==> src/rtl/tcp_tx_arb_pkg.sv <==
// Shared types and widths for the SiTCP transmit arbiter.
// TCP_TX_ARB_CHKSUM_EN adds the trailing XOR checksum state.
package tcp_tx_arb_pkg;

    localparam int LEN_W = 8;
    localparam int DROP_W = 16;
    localparam logic [3:0] HDR_MAGIC_DEF = 4'hA;

    typedef enum logic [2:0] {
        S_IDLE,
        S_HDR,
        S_LEN,
        S_PAYLOAD
`ifdef TCP_TX_ARB_CHKSUM_EN
        , S_CSUM
`endif
    } state_t;

endpackage

==> src/rtl/tcp_tx_arbiter_rr.sv <==
// Combinational round-robin pick: first requester after ptr, wrapping.
module rr_arbiter #(
    parameter int N = 4,
    parameter int W = $clog2(N)
) (
    input  logic [N-1:0] req,
    input  logic [W-1:0] ptr,
    output logic [N-1:0] grant,
    output logic [W-1:0] id
);

    logic         found;
    logic [W-1:0] cand;

    always_comb begin
        grant = '0;
        id    = '0;
        found = 1'b0;
        cand  = '0;
        for (int k = 1; k <= N; k++) begin
            cand = W'((int'(ptr) + k) % N);
            if (!found && req[cand]) begin
                found       = 1'b1;
                grant[cand] = 1'b1;
                id          = cand;
            end
        end
    end

endmodule

==> src/rtl/tcp_tx_arbiter.sv <==
// Round-robin framer of NUM_SRC producers onto the SiTCP TX FIFO write port.
// Define TCP_TX_ARB_CHKSUM_EN to append an XOR checksum byte to every frame.
module tcp_tx_arbiter
    import tcp_tx_arb_pkg::*;
#(
    parameter int         NUM_SRC   = 4,
    parameter logic [3:0] HDR_MAGIC = HDR_MAGIC_DEF
) (
    input  logic                     CLK,
    input  logic                     RST,
    input  logic [NUM_SRC-1:0]       SRC_REQ,
    input  logic [LEN_W*NUM_SRC-1:0] SRC_LEN,
    input  logic [8*NUM_SRC-1:0]     SRC_DATA,
    output logic [NUM_SRC-1:0]       SRC_ACK,
    output logic [NUM_SRC-1:0]       SRC_GRANT,
    input  logic                     TX_OPEN,
    input  logic                     TX_FULL,
    output logic [7:0]               TX_DATA,
    output logic                     TX_EN,
    output logic                     BUSY,
    output logic [DROP_W-1:0]        DROP_CNT
);

    localparam int ID_W = $clog2(NUM_SRC);

`ifdef TCP_TX_ARB_CHKSUM_EN
    localparam state_t S_TAIL = S_CSUM;
`else
    localparam state_t S_TAIL = S_IDLE;
`endif

    state_t            state;
    logic [ID_W-1:0]   id;
    logic [ID_W-1:0]   rr_ptr;
    logic [ID_W-1:0]   pick_id;
    logic [NUM_SRC-1:0] pick_gnt;
    logic [LEN_W-1:0]  len_q;
    logic [8:0]        len_cnt;
    logic              lost;
    logic              step;
    logic              emit;
    logic              frame_end;
    logic [7:0]        hdr_byte;
    logic [7:0]        out_byte;
`ifdef TCP_TX_ARB_CHKSUM_EN
    logic [7:0]        csum;
`endif

    logic [LEN_W-1:0]  len_arr  [NUM_SRC];
    logic [7:0]        data_arr [NUM_SRC];

    for (genvar i = 0; i < NUM_SRC; i++) begin : g_unpack
        assign len_arr[i]  = SRC_LEN[LEN_W*i +: LEN_W];
        assign data_arr[i] = SRC_DATA[8*i +: 8];
    end

    rr_arbiter #(
        .N (NUM_SRC),
        .W (ID_W)
    ) u_rr (
        .req   (SRC_REQ),
        .ptr   (rr_ptr),
        .grant (pick_gnt),
        .id    (pick_id)
    );

    // A lost connection keeps the FSM draining the source, ignoring FULL.
    assign step     = !TX_FULL || !TX_OPEN;
    assign emit     = !TX_FULL && TX_OPEN;
    assign hdr_byte = {HDR_MAGIC, 4'(id)};
    assign BUSY     = (state != S_IDLE);
    assign SRC_ACK  = (state == S_PAYLOAD && step) ? SRC_GRANT : '0;

    always_comb begin
        out_byte = hdr_byte;
        unique case (state)
            S_LEN:     out_byte = len_q;
            S_PAYLOAD: out_byte = data_arr[id];
`ifdef TCP_TX_ARB_CHKSUM_EN
            S_CSUM:    out_byte = csum;
`endif
            default:   out_byte = hdr_byte;
        endcase
    end

`ifdef TCP_TX_ARB_CHKSUM_EN
    assign frame_end = step && (state == S_CSUM);
`else
    assign frame_end = step &&
        ((state == S_LEN && len_q == '0) ||
         (state == S_PAYLOAD && len_cnt == 9'd1));
`endif

    always_ff @(posedge CLK) begin
        if (RST) begin
            state     <= S_IDLE;
            rr_ptr    <= ID_W'(NUM_SRC - 1);
            id        <= '0;
            len_q     <= '0;
            len_cnt   <= '0;
            lost      <= 1'b0;
            SRC_GRANT <= '0;
            TX_DATA   <= 8'h00;
            TX_EN     <= 1'b0;
            DROP_CNT  <= '0;
`ifdef TCP_TX_ARB_CHKSUM_EN
            csum      <= 8'h00;
`endif
        end else begin
            TX_EN <= 1'b0;
            if (state != S_IDLE && step) begin
                TX_EN <= emit;
                if (emit) TX_DATA <= out_byte;
`ifdef TCP_TX_ARB_CHKSUM_EN
                csum <= (state == S_HDR) ? hdr_byte : (csum ^ out_byte);
`endif
            end
            if (state != S_IDLE && !TX_OPEN) lost <= 1'b1;

            unique case (state)
                S_IDLE: begin
                    lost <= 1'b0;
                    if (TX_OPEN && |SRC_REQ) begin
                        id        <= pick_id;
                        rr_ptr    <= pick_id;
                        len_q     <= len_arr[pick_id];
                        len_cnt   <= {1'b0, len_arr[pick_id]};
                        SRC_GRANT <= pick_gnt;
                        state     <= S_HDR;
                    end
                end
                S_HDR: if (step) state <= S_LEN;
                S_LEN: if (step) begin
                    state <= (len_q == '0) ? S_TAIL : S_PAYLOAD;
                end
                S_PAYLOAD: if (step) begin
                    len_cnt <= len_cnt - 9'd1;
                    if (len_cnt == 9'd1) state <= S_TAIL;
                end
`ifdef TCP_TX_ARB_CHKSUM_EN
                S_CSUM: if (step) state <= S_IDLE;
`endif
                default: state <= S_IDLE;
            endcase

            if (frame_end) begin
                SRC_GRANT <= '0;
                if ((lost || !TX_OPEN) && DROP_CNT != '1)
                    DROP_CNT <= DROP_CNT + DROP_W'(1);
            end
        end
    end

endmodule
==> config.mk <==
export PLATFORM = ihp-sg13g2
export DESIGN_NAME = tcp_tx_arbiter
export DESIGN_NICKNAME = d
export VERILOG_FILES = /design/src/rtl/tcp_tx_arb_pkg.sv /design/src/rtl/tcp_tx_arbiter_rr.sv /design/src/rtl/tcp_tx_arbiter.sv
export SDC_FILE = /design/constraint.sdc
export NUM_CORES = 1
export LEC_CHECK = 0
export ABC_AREA = 1
export CAP_MARGIN = 5
export CORE_MARGIN = 24
export CORE_UTILIZATION = 45
export CTS_BUF_LIST = sg13g2_buf_8
export CTS_CLUSTER_DIAMETER = 200
export DETAILED_ROUTE_END_ITERATION = 10
export DONT_BUFFER_PORTS = 1
export GPL_TIMING_DRIVEN = 1
export MAX_ROUTING_LAYER = Metal4
export PLACE_DENSITY = 0.7
export SETUP_SLACK_MARGIN = 0.1
export SLEW_MARGIN = 0
export SYNTH_ARGS = -nofsm -noshare
export SYNTH_HDL_FRONTEND = slang
export SYNTH_SLANG_ARGS = --single-unit
==> constraint.sdc <==
create_clock -name CLK -period 1.63 [get_ports CLK]
set_input_delay 0.489 -clock CLK [delete_from_list [all_inputs] [get_ports CLK]]
set_output_delay 0.489 -clock CLK [all_outputs]
set_load 0.02 [all_outputs]
# Word level (Yosys, flattened, before mapping)
# Cells that the tools add are included.
# W data, S select, Z words.
[word_totals]
register_bits = 54
rom_bits = 0
latch_bits = 0
mem_count = 0
ramBits = 0
in_bits = 72
out_inout_bits = 34
[classes]
addsub = 6
n_lt_le_gt_ge = 10
mul = 0
mux = 45
div_mod_pow = 0
n_eq_ne = 10
reduce_logical = 37
bitwise = 6
shift = 0
[op_table]
columns = ["op", "n"]
rows = [
  ["$bmux W8 S2", 2],
  ["$mux W8", 4],
  ["$mux W4", 5],
  ["$mux W9", 2],
  ["$pmux W9 S2", 1],
  ["$add A16 B1 Y16 const B", 1],
  ["$logic_and A1 B1 Y1", 16],
  ["$ne A16 B16 Y1 const B", 1],
  ["$pmux W8 S2", 1],
  ["$mux W3", 5],
  ["$lt A2 B3 Y1 const B", 4],
  ["$or A4 B4 Y4", 3],
  ["$pmux W3 S4", 1],
  ["$mux W1", 11],
  ["$mux W2", 5],
  ["$eq A9 B1 Y1 const B", 1],
  ["$sub A9 B1 Y9 const B", 1],
  ["$bmux W1 S2", 4],
  ["$demux W1 S2", 4],
  ["$ge A2 B1 Y1 const B", 4],
  ["$logic_not A8 Y1", 1],
  ["$ne A2 B2 Y1 const B", 4],
  ["$eq A3 B2 Y1 const B", 2],
  ["$ge A3 B3 Y1 const B", 2],
  ["other kinds (16)", 29],
]

# Longest topological paths before layout
[depth]
depth_word = 19
mapped_depth = 17
ltp_nobuf = 15

# Modules after synthesis
# A second synthesis with hierarchy kept.
[hier_totals]
cells_unflattened = 517
hier_area_um2 = 6613.3
[modules_own_cells]
columns = ["mod", "cells_each", "instances", "area_each_um2"]
rows = [
  ["tcp_tx_arbiter", 438, 1, 5860.4],
  ["rr_arbiter", 79, 1, 753.0],
]

# Least setup slack after synthesis
# No wires, ideal clock.
[synth_timing]
path_type = "input to register"
from = "input SRC_REQ[0]"
to = "register len_cnt[1]"
setup_ps = 122
cell_stages = 14
arrival_time_ps = 1488
setup_slack_ps = 19
cell_sequence = "nand2_1 > nand2_2 > or2_1 > nor2_1 > nand2_2 > nand2_2 > nand2_2 > buf_8 > buf_16 > nand2b_1 > nand3_1 > nand2_1 > nand2_2 > a21oi_2"
[synth_via]
elab_chain_len = 18
elab_cells_between_ends = 31
cone_classes = "1 x eq/ne; 20 x mux; 1 x bitwise; 9 x reduce/logical"
[synth_lines]
columns = ["element", "line", "source"]
rows = [
  ["from (decl)", "tcp_tx_arbiter.sv:11", "input logic [NUM_SRC-1:0] SRC_REQ,"],
  ["$bmux W1 S2", "tcp_tx_arbiter_rr.sv:22", "if (!found && req[cand]) begin"],
  ["$mux W1 (not written as such)", "tcp_tx_arbiter_rr.sv:22", ""],
  ["$mux W1", "tcp_tx_arbiter_rr.sv:22", ""],
  ["$logic_not A1 Y1", "tcp_tx_arbiter_rr.sv:22", ""],
  ["$logic_and A1 B1 Y1", "tcp_tx_arbiter_rr.sv:22", ""],
  ["$mux W1", "tcp_tx_arbiter_rr.sv:22", ""],
  ["$logic_not A1 Y1", "tcp_tx_arbiter_rr.sv:22", ""],
  ["$logic_and A1 B1 Y1", "tcp_tx_arbiter_rr.sv:22", ""],
  ["$mux W1", "tcp_tx_arbiter_rr.sv:22", ""],
  ["$logic_not A1 Y1", "tcp_tx_arbiter_rr.sv:22", ""],
  ["$logic_and A1 B1 Y1", "tcp_tx_arbiter_rr.sv:22", ""],
  ["$mux W2", "tcp_tx_arbiter_rr.sv:22", ""],
  ["$not A2 Y3 (not written as such)", "tcp_tx_arbiter.sv:127", "len_cnt <= {1'b0, len_arr[pick_id]};"],
  ["$bmux W8 S2", "tcp_tx_arbiter.sv:127", ""],
  ["$mux W8 (not written as such) (2 in a row)", "tcp_tx_arbiter.sv:127", ""],
  ["$mux W9", "tcp_tx_arbiter.sv:123", "if (TX_OPEN && |SRC_REQ) begin"],
  ["$pmux W9 S2", "tcp_tx_arbiter.sv:120", "unique case (state)"],
  ["to (signal assigned)", "tcp_tx_arbiter.sv:127", ""],
  ["to (signal assigned)", "tcp_tx_arbiter.sv:137", "len_cnt <= len_cnt - 9'd1;"],
  ["to (decl)", "tcp_tx_arbiter.sv:38", "logic [8:0] len_cnt;"],
]
# Several ways; a longest one is shown, not always the timed one. The select of a mux whose other input is x is not followed.
# A chain may end at the register's enable or synchronous reset.

# Worst setup path in the final report
[layout_timing]
from = "register DROP_CNT[1]"
to = "register DROP_CNT[15]"
[layout_via]
elab_chain_len = 3
elab_cells_between_ends = 4
cone_classes = "1 x add/sub; 1 x eq/ne; 2 x reduce/logical"
[layout_lines]
columns = ["element", "line", "source"]
rows = [
  ["from (decl)", "tcp_tx_arbiter.sv:21", "output logic [DROP_W-1:0] DROP_CNT"],
  ["from (signal assigned)", "tcp_tx_arbiter.sv:149", "DROP_CNT <= DROP_CNT + DROP_W'(1);"],
  ["parallel branches: the longest is 3 deep, another holds $add A16 B1 Y16", "n/a", ""],
]
# Parallel ways; which one is timed is not known.

==> flow_summary.rst <==
.. list-table::
   :header-rows: 1

   * - Metric
     - Value
   * - Number of levels in the clock H-tree
     - 3
   * - Tightest Pin Transition
     - 304 ps
   * - Hold_buf cts
     - 0
   * - Biggest fanout along the worst timing path
     - 3
   * - Final global-route overflow total
     - 0
   * - Synthesized flop and latch total
     - 53
   * - Dpl hpwl
     - 12,700 um
   * - Area of the core
     - 14,200 um^2
   * - TritonCTS clock tree
     - built
   * - Fin Clk Skew
     - 4.56 ps
   * - Average wire length per cell after detail routing
     - 24.7 um
   * - Number of iterations in the first detailed-routing pass
     - 4
   * - Achievable Freq
     - 0.596 GHz
   * - Number of antenna violations at the first check in global routing
     - 0
   * - Post-route antenna net violation count
     - 0
   * - Count of non-filler cells in the finished layout
     - 659
   * - Floorplan die width
     - 169 um
   * - Longest Clk Path Bufs
     - 2
   * - Maximum vdd drop
     - 17.8 mV
   * - Worst hold margin
     - 315 ps
   * - Maximum number of pins on one net before global-route repair
     - 16
   * - Violations in the final reports
     - setup timing
   * - Number of tap instances
     - 0
   * - Relative slew margins
     - 0.879
   * - Effective utilization at floorplan
     - 0.467
   * - Max-slew violations
     - 0
   * - Final GP Congestion
     - 0.746
   * - Die extent in y
     - 169 um
   * - # IOs
     - 106
   * - FF-to-FF path depth
     - 14
   * - Metal2 wire length
     - 8600 um
   * - Via count
     - 3,784
   * - Number of buffers created by CTS
     - 9
   * - Share of post-route cells with drive strength above 1
     - 0.171
   * - Clock-pin slew on the worst setup and hold paths
     - 30 ps
   * - Drt first-iter violations
     - 232
   * - Fill count
     - 833
   * - Class of the most critical setup path
     - flop to flop
   * - Clk Latency, worst-skew pair
     - 180 ps
   * - Routed wire length
     - 16,300 um
   * - Metal3 Wirelength
     - 7290 um
   * - Synthesis warning total
     - 1
   * - Area of the mapped netlist
     - 6610 um^2
   * - Endpoints failing setup
     - 2
   * - Post-route fraction of the period consumed by the critical path
     - 1.03
   * - Net count reported at finish
     - 730
   * - Cell chosen for the clock root
     - sg13g2_buf_8
   * - Number of clock sinks
     - 53
   * - Post-synth cell types
     - 35
   * - Min Clock Period, post-route
     - 1680 ps
   * - Number of max-fanout violations in the final report
     - 0
   * - Syn Area/Cell
     - 12.9 um^2
   * - Count of maximum capacitance violations
     - 0
   * - Total negative slack
     - -47.5 ps
   * - Wire length of the first global-routing pass
     - 24,000 um
   * - Routed Metal4 length
     - 412 um
   * - Kind of capture point of the worst setup path
     - flop
   * - CP startpoint kind
     - flop
   * - Full die area
     - 28,600 um^2
   * - Placement-stage worst setup slack
     - -69.8 ps
   * - Vias per std cell
     - 5.74
   * - Number of buffer cells added on primary ports
     - 0
   * - Fraction of the yosys area taken by sequential cells
     - 0.393
   * - Combined global-route utilization of all metal layers
     - 0.102
   * - DRC Markers
     - 0
   * - Worst min path class
     - flop to flop
   * - Area growth from synthesis to layout
     - 22.7%
   * - Diode count
     - 0
   * - Power Density
     - 804 nW/um^2
   * - Synthesized netlist cell count
     - 513
   * - Number of cells on the worst hold path
     - 2
   * - Outcome
     - finished with violations
   * - Tot Pwr
     - 6520 uW
   * - Final Hold Viols
     - 0
   * - Floorplan row count
     - 31
   * - Setup repair after global routing missed its margin
     - true
   * - Data required time at the worst endpoint
     - 1680 ps
   * - Placed insts
     - 601
   * - WP data arrival
     - 1730 ps
   * - Post-route worst setup slack
     - -47.2 ps
   * - Total leakage power
     - 0.409 uW
   * - Vias in the first global route
     - 3,730
final cells by class:
class	instances	area, um^2	area share
tie cells	53	385	0.0474
repair buffers	106	991	0.122
multi-input cells	375	3550	0.437
clock buffers	9	212	0.0262
inverters	60	361	0.0445
flip-flops and latches	53	2600	0.321
clock inverters	3	16.3	0.00201
worst max-delay path, cell delays in order (launching register included):
cell and delay (ps):
sg13g2_dfrbpq_2 190, sg13g2_nand3_1 120, sg13g2_buf_1 110, sg13g2_nor2b_2 70, sg13g2_nand2_2 70, sg13g2_nor2b_2 80, sg13g2_nand2_2 80, sg13g2_nor2b_2 80
sg13g2_nand2_2 80, sg13g2_nor3_2 100, sg13g2_buf_1 120, sg13g2_and2_2 130, sg13g2_nand3_1 150, sg13g2_buf_1 120, sg13g2_a21oi_1 60
layer usage:
metal   vias up  share of wire  global-route usage
Metal5        -              0                   -
Metal4        0          0.025                   0
Metal3       91           0.45               0.120
Metal2     1711           0.53               0.179
Metal1     1982              -                   -
registers in the layout, indices dropped and copies added, names as in the netlist:
| name | count |
|---|---|
| id | 2 |
| len_q | 8 |
| TX_DATA | 8 |
| len_cnt | 9 |
| state | 2 |
| lost | 1 |
| DROP_CNT | 16 |
| TX_EN | 1 |
| rr_ptr | 2 |
| SRC_GRANT | 4 |
repair_timing:
item	4_1_cts	5_1_grt
pin swaps	9	42
endpoints found under the setup margin	28	38
setup buffers	20	26
resized for setup	8	63
per-stage QoR:
| step | util | area, um^2 |
|---|---|---|
| global placement | 0.507 | 7190 |
| CTS | 0.536 | 7600 |
| floorplan | - | 7010 |
| finish | 0.572 | 8110 |
| global route | 0.572 | 8110 |
| detailed placement | 0.507 | 7190 |
cells in the mapped netlist, drive strengths merged:
| library cell | number | area share |
|---|---|---|
| or2 | 2 | 0.0027 |
| a221oi | 2 | 0.0044 |
| a21o | 5 | 0.0096 |
| nand4 | 1 | 0.0016 |
| nand3 | 51 | 0.070 |
| and2 | 5 | 0.0069 |
| nor2b | 12 | 0.018 |
| nor2 | 37 | 0.041 |
| o21ai | 52 | 0.071 |
| buf | 24 | 0.044 |
| nand2b | 15 | 0.021 |
| a22oi | 4 | 0.0066 |
| inv | 60 | 0.051 |
| and3 | 2 | 0.0038 |
| nor3 | 16 | 0.023 |
| nor4 | 8 | 0.013 |
| dfrbpq | 53 | 0.39 |
| nand3b | 2 | 0.0038 |
| tiehi | 1 | 0.0011 |
| nand2 | 92 | 0.11 |
| xnor2 | 4 | 0.0088 |
| xor2 | 3 | 0.0066 |
| a21oi | 62 | 0.087 |
cell usage in the layout, fill, tap and decap left out:
cell type and count:
sg13g2_nor4_1 8, sg13g2_buf_8 17, sg13g2_nand2b_1 14, sg13g2_xnor2_1 4, sg13g2_buf_16 1, sg13g2_dfrbpq_1 50
sg13g2_or2_1 2, sg13g2_a21o_1 5, sg13g2_buf_2 17, sg13g2_inv_2 2, sg13g2_nand2_1 54, sg13g2_nand2b_2 1
sg13g2_and2_1 4, sg13g2_nor3_2 3, sg13g2_inv_1 58, sg13g2_o21ai_1 52, sg13g2_a21oi_1 52, sg13g2_buf_1 77
sg13g2_xor2_1 3, sg13g2_nand2_2 38, sg13g2_and3_1 2, sg13g2_and2_2 1, sg13g2_a21oi_2 10, sg13g2_nor2b_1 7
sg13g2_nand3b_1 2, sg13g2_buf_4 3, sg13g2_nor2_1 28, sg13g2_inv_8 2, sg13g2_a221oi_1 2, sg13g2_nand4_1 1
sg13g2_tiehi 53, sg13g2_dfrbpq_2 3, sg13g2_nor3_1 13, sg13g2_nand3_1 51, sg13g2_a22oi_1 4, sg13g2_nor2_2 9
sg13g2_nor2b_2 5, sg13g2_inv_4 1
final timing paths:
kind         slack [ps]                     start                         to
max reg2reg         -50  DROP_CNT[1]$_SDFFE_PP0P_  DROP_CNT[15]$_SDFFE_PP0P_
max                 -50  DROP_CNT[1]$_SDFFE_PP0P_  DROP_CNT[15]$_SDFFE_PP0P_
min                 320   len_cnt[8]$_SDFFE_PP0P_    len_cnt[8]$_SDFFE_PP0P_
min reg2reg         320   len_cnt[8]$_SDFFE_PP0P_    len_cnt[8]$_SDFFE_PP0P_
where the power goes:
part	total (uW)	switching [uW]	internal [uW]
registers	2440	246	2190
clock network	726	313	412
logic	3360	1900	1460
cell families (layout without fill, tap and decap cells):
group / after synthesis / in the layout / synth area share
buffers and inverters: 84 / 178 / 0.0957
XOR/XNOR: 7 / 7 / 0.0154
flip-flops: 53 / 53 / 0.393
AO/OA/AOI/OAI: 125 / 125 / 0.179
other: 1 / 53 / 0.00110
AND/OR/NAND/NOR: 243 / 243 / 0.317
Note: power is estimated with default switching activity, not from simulation.
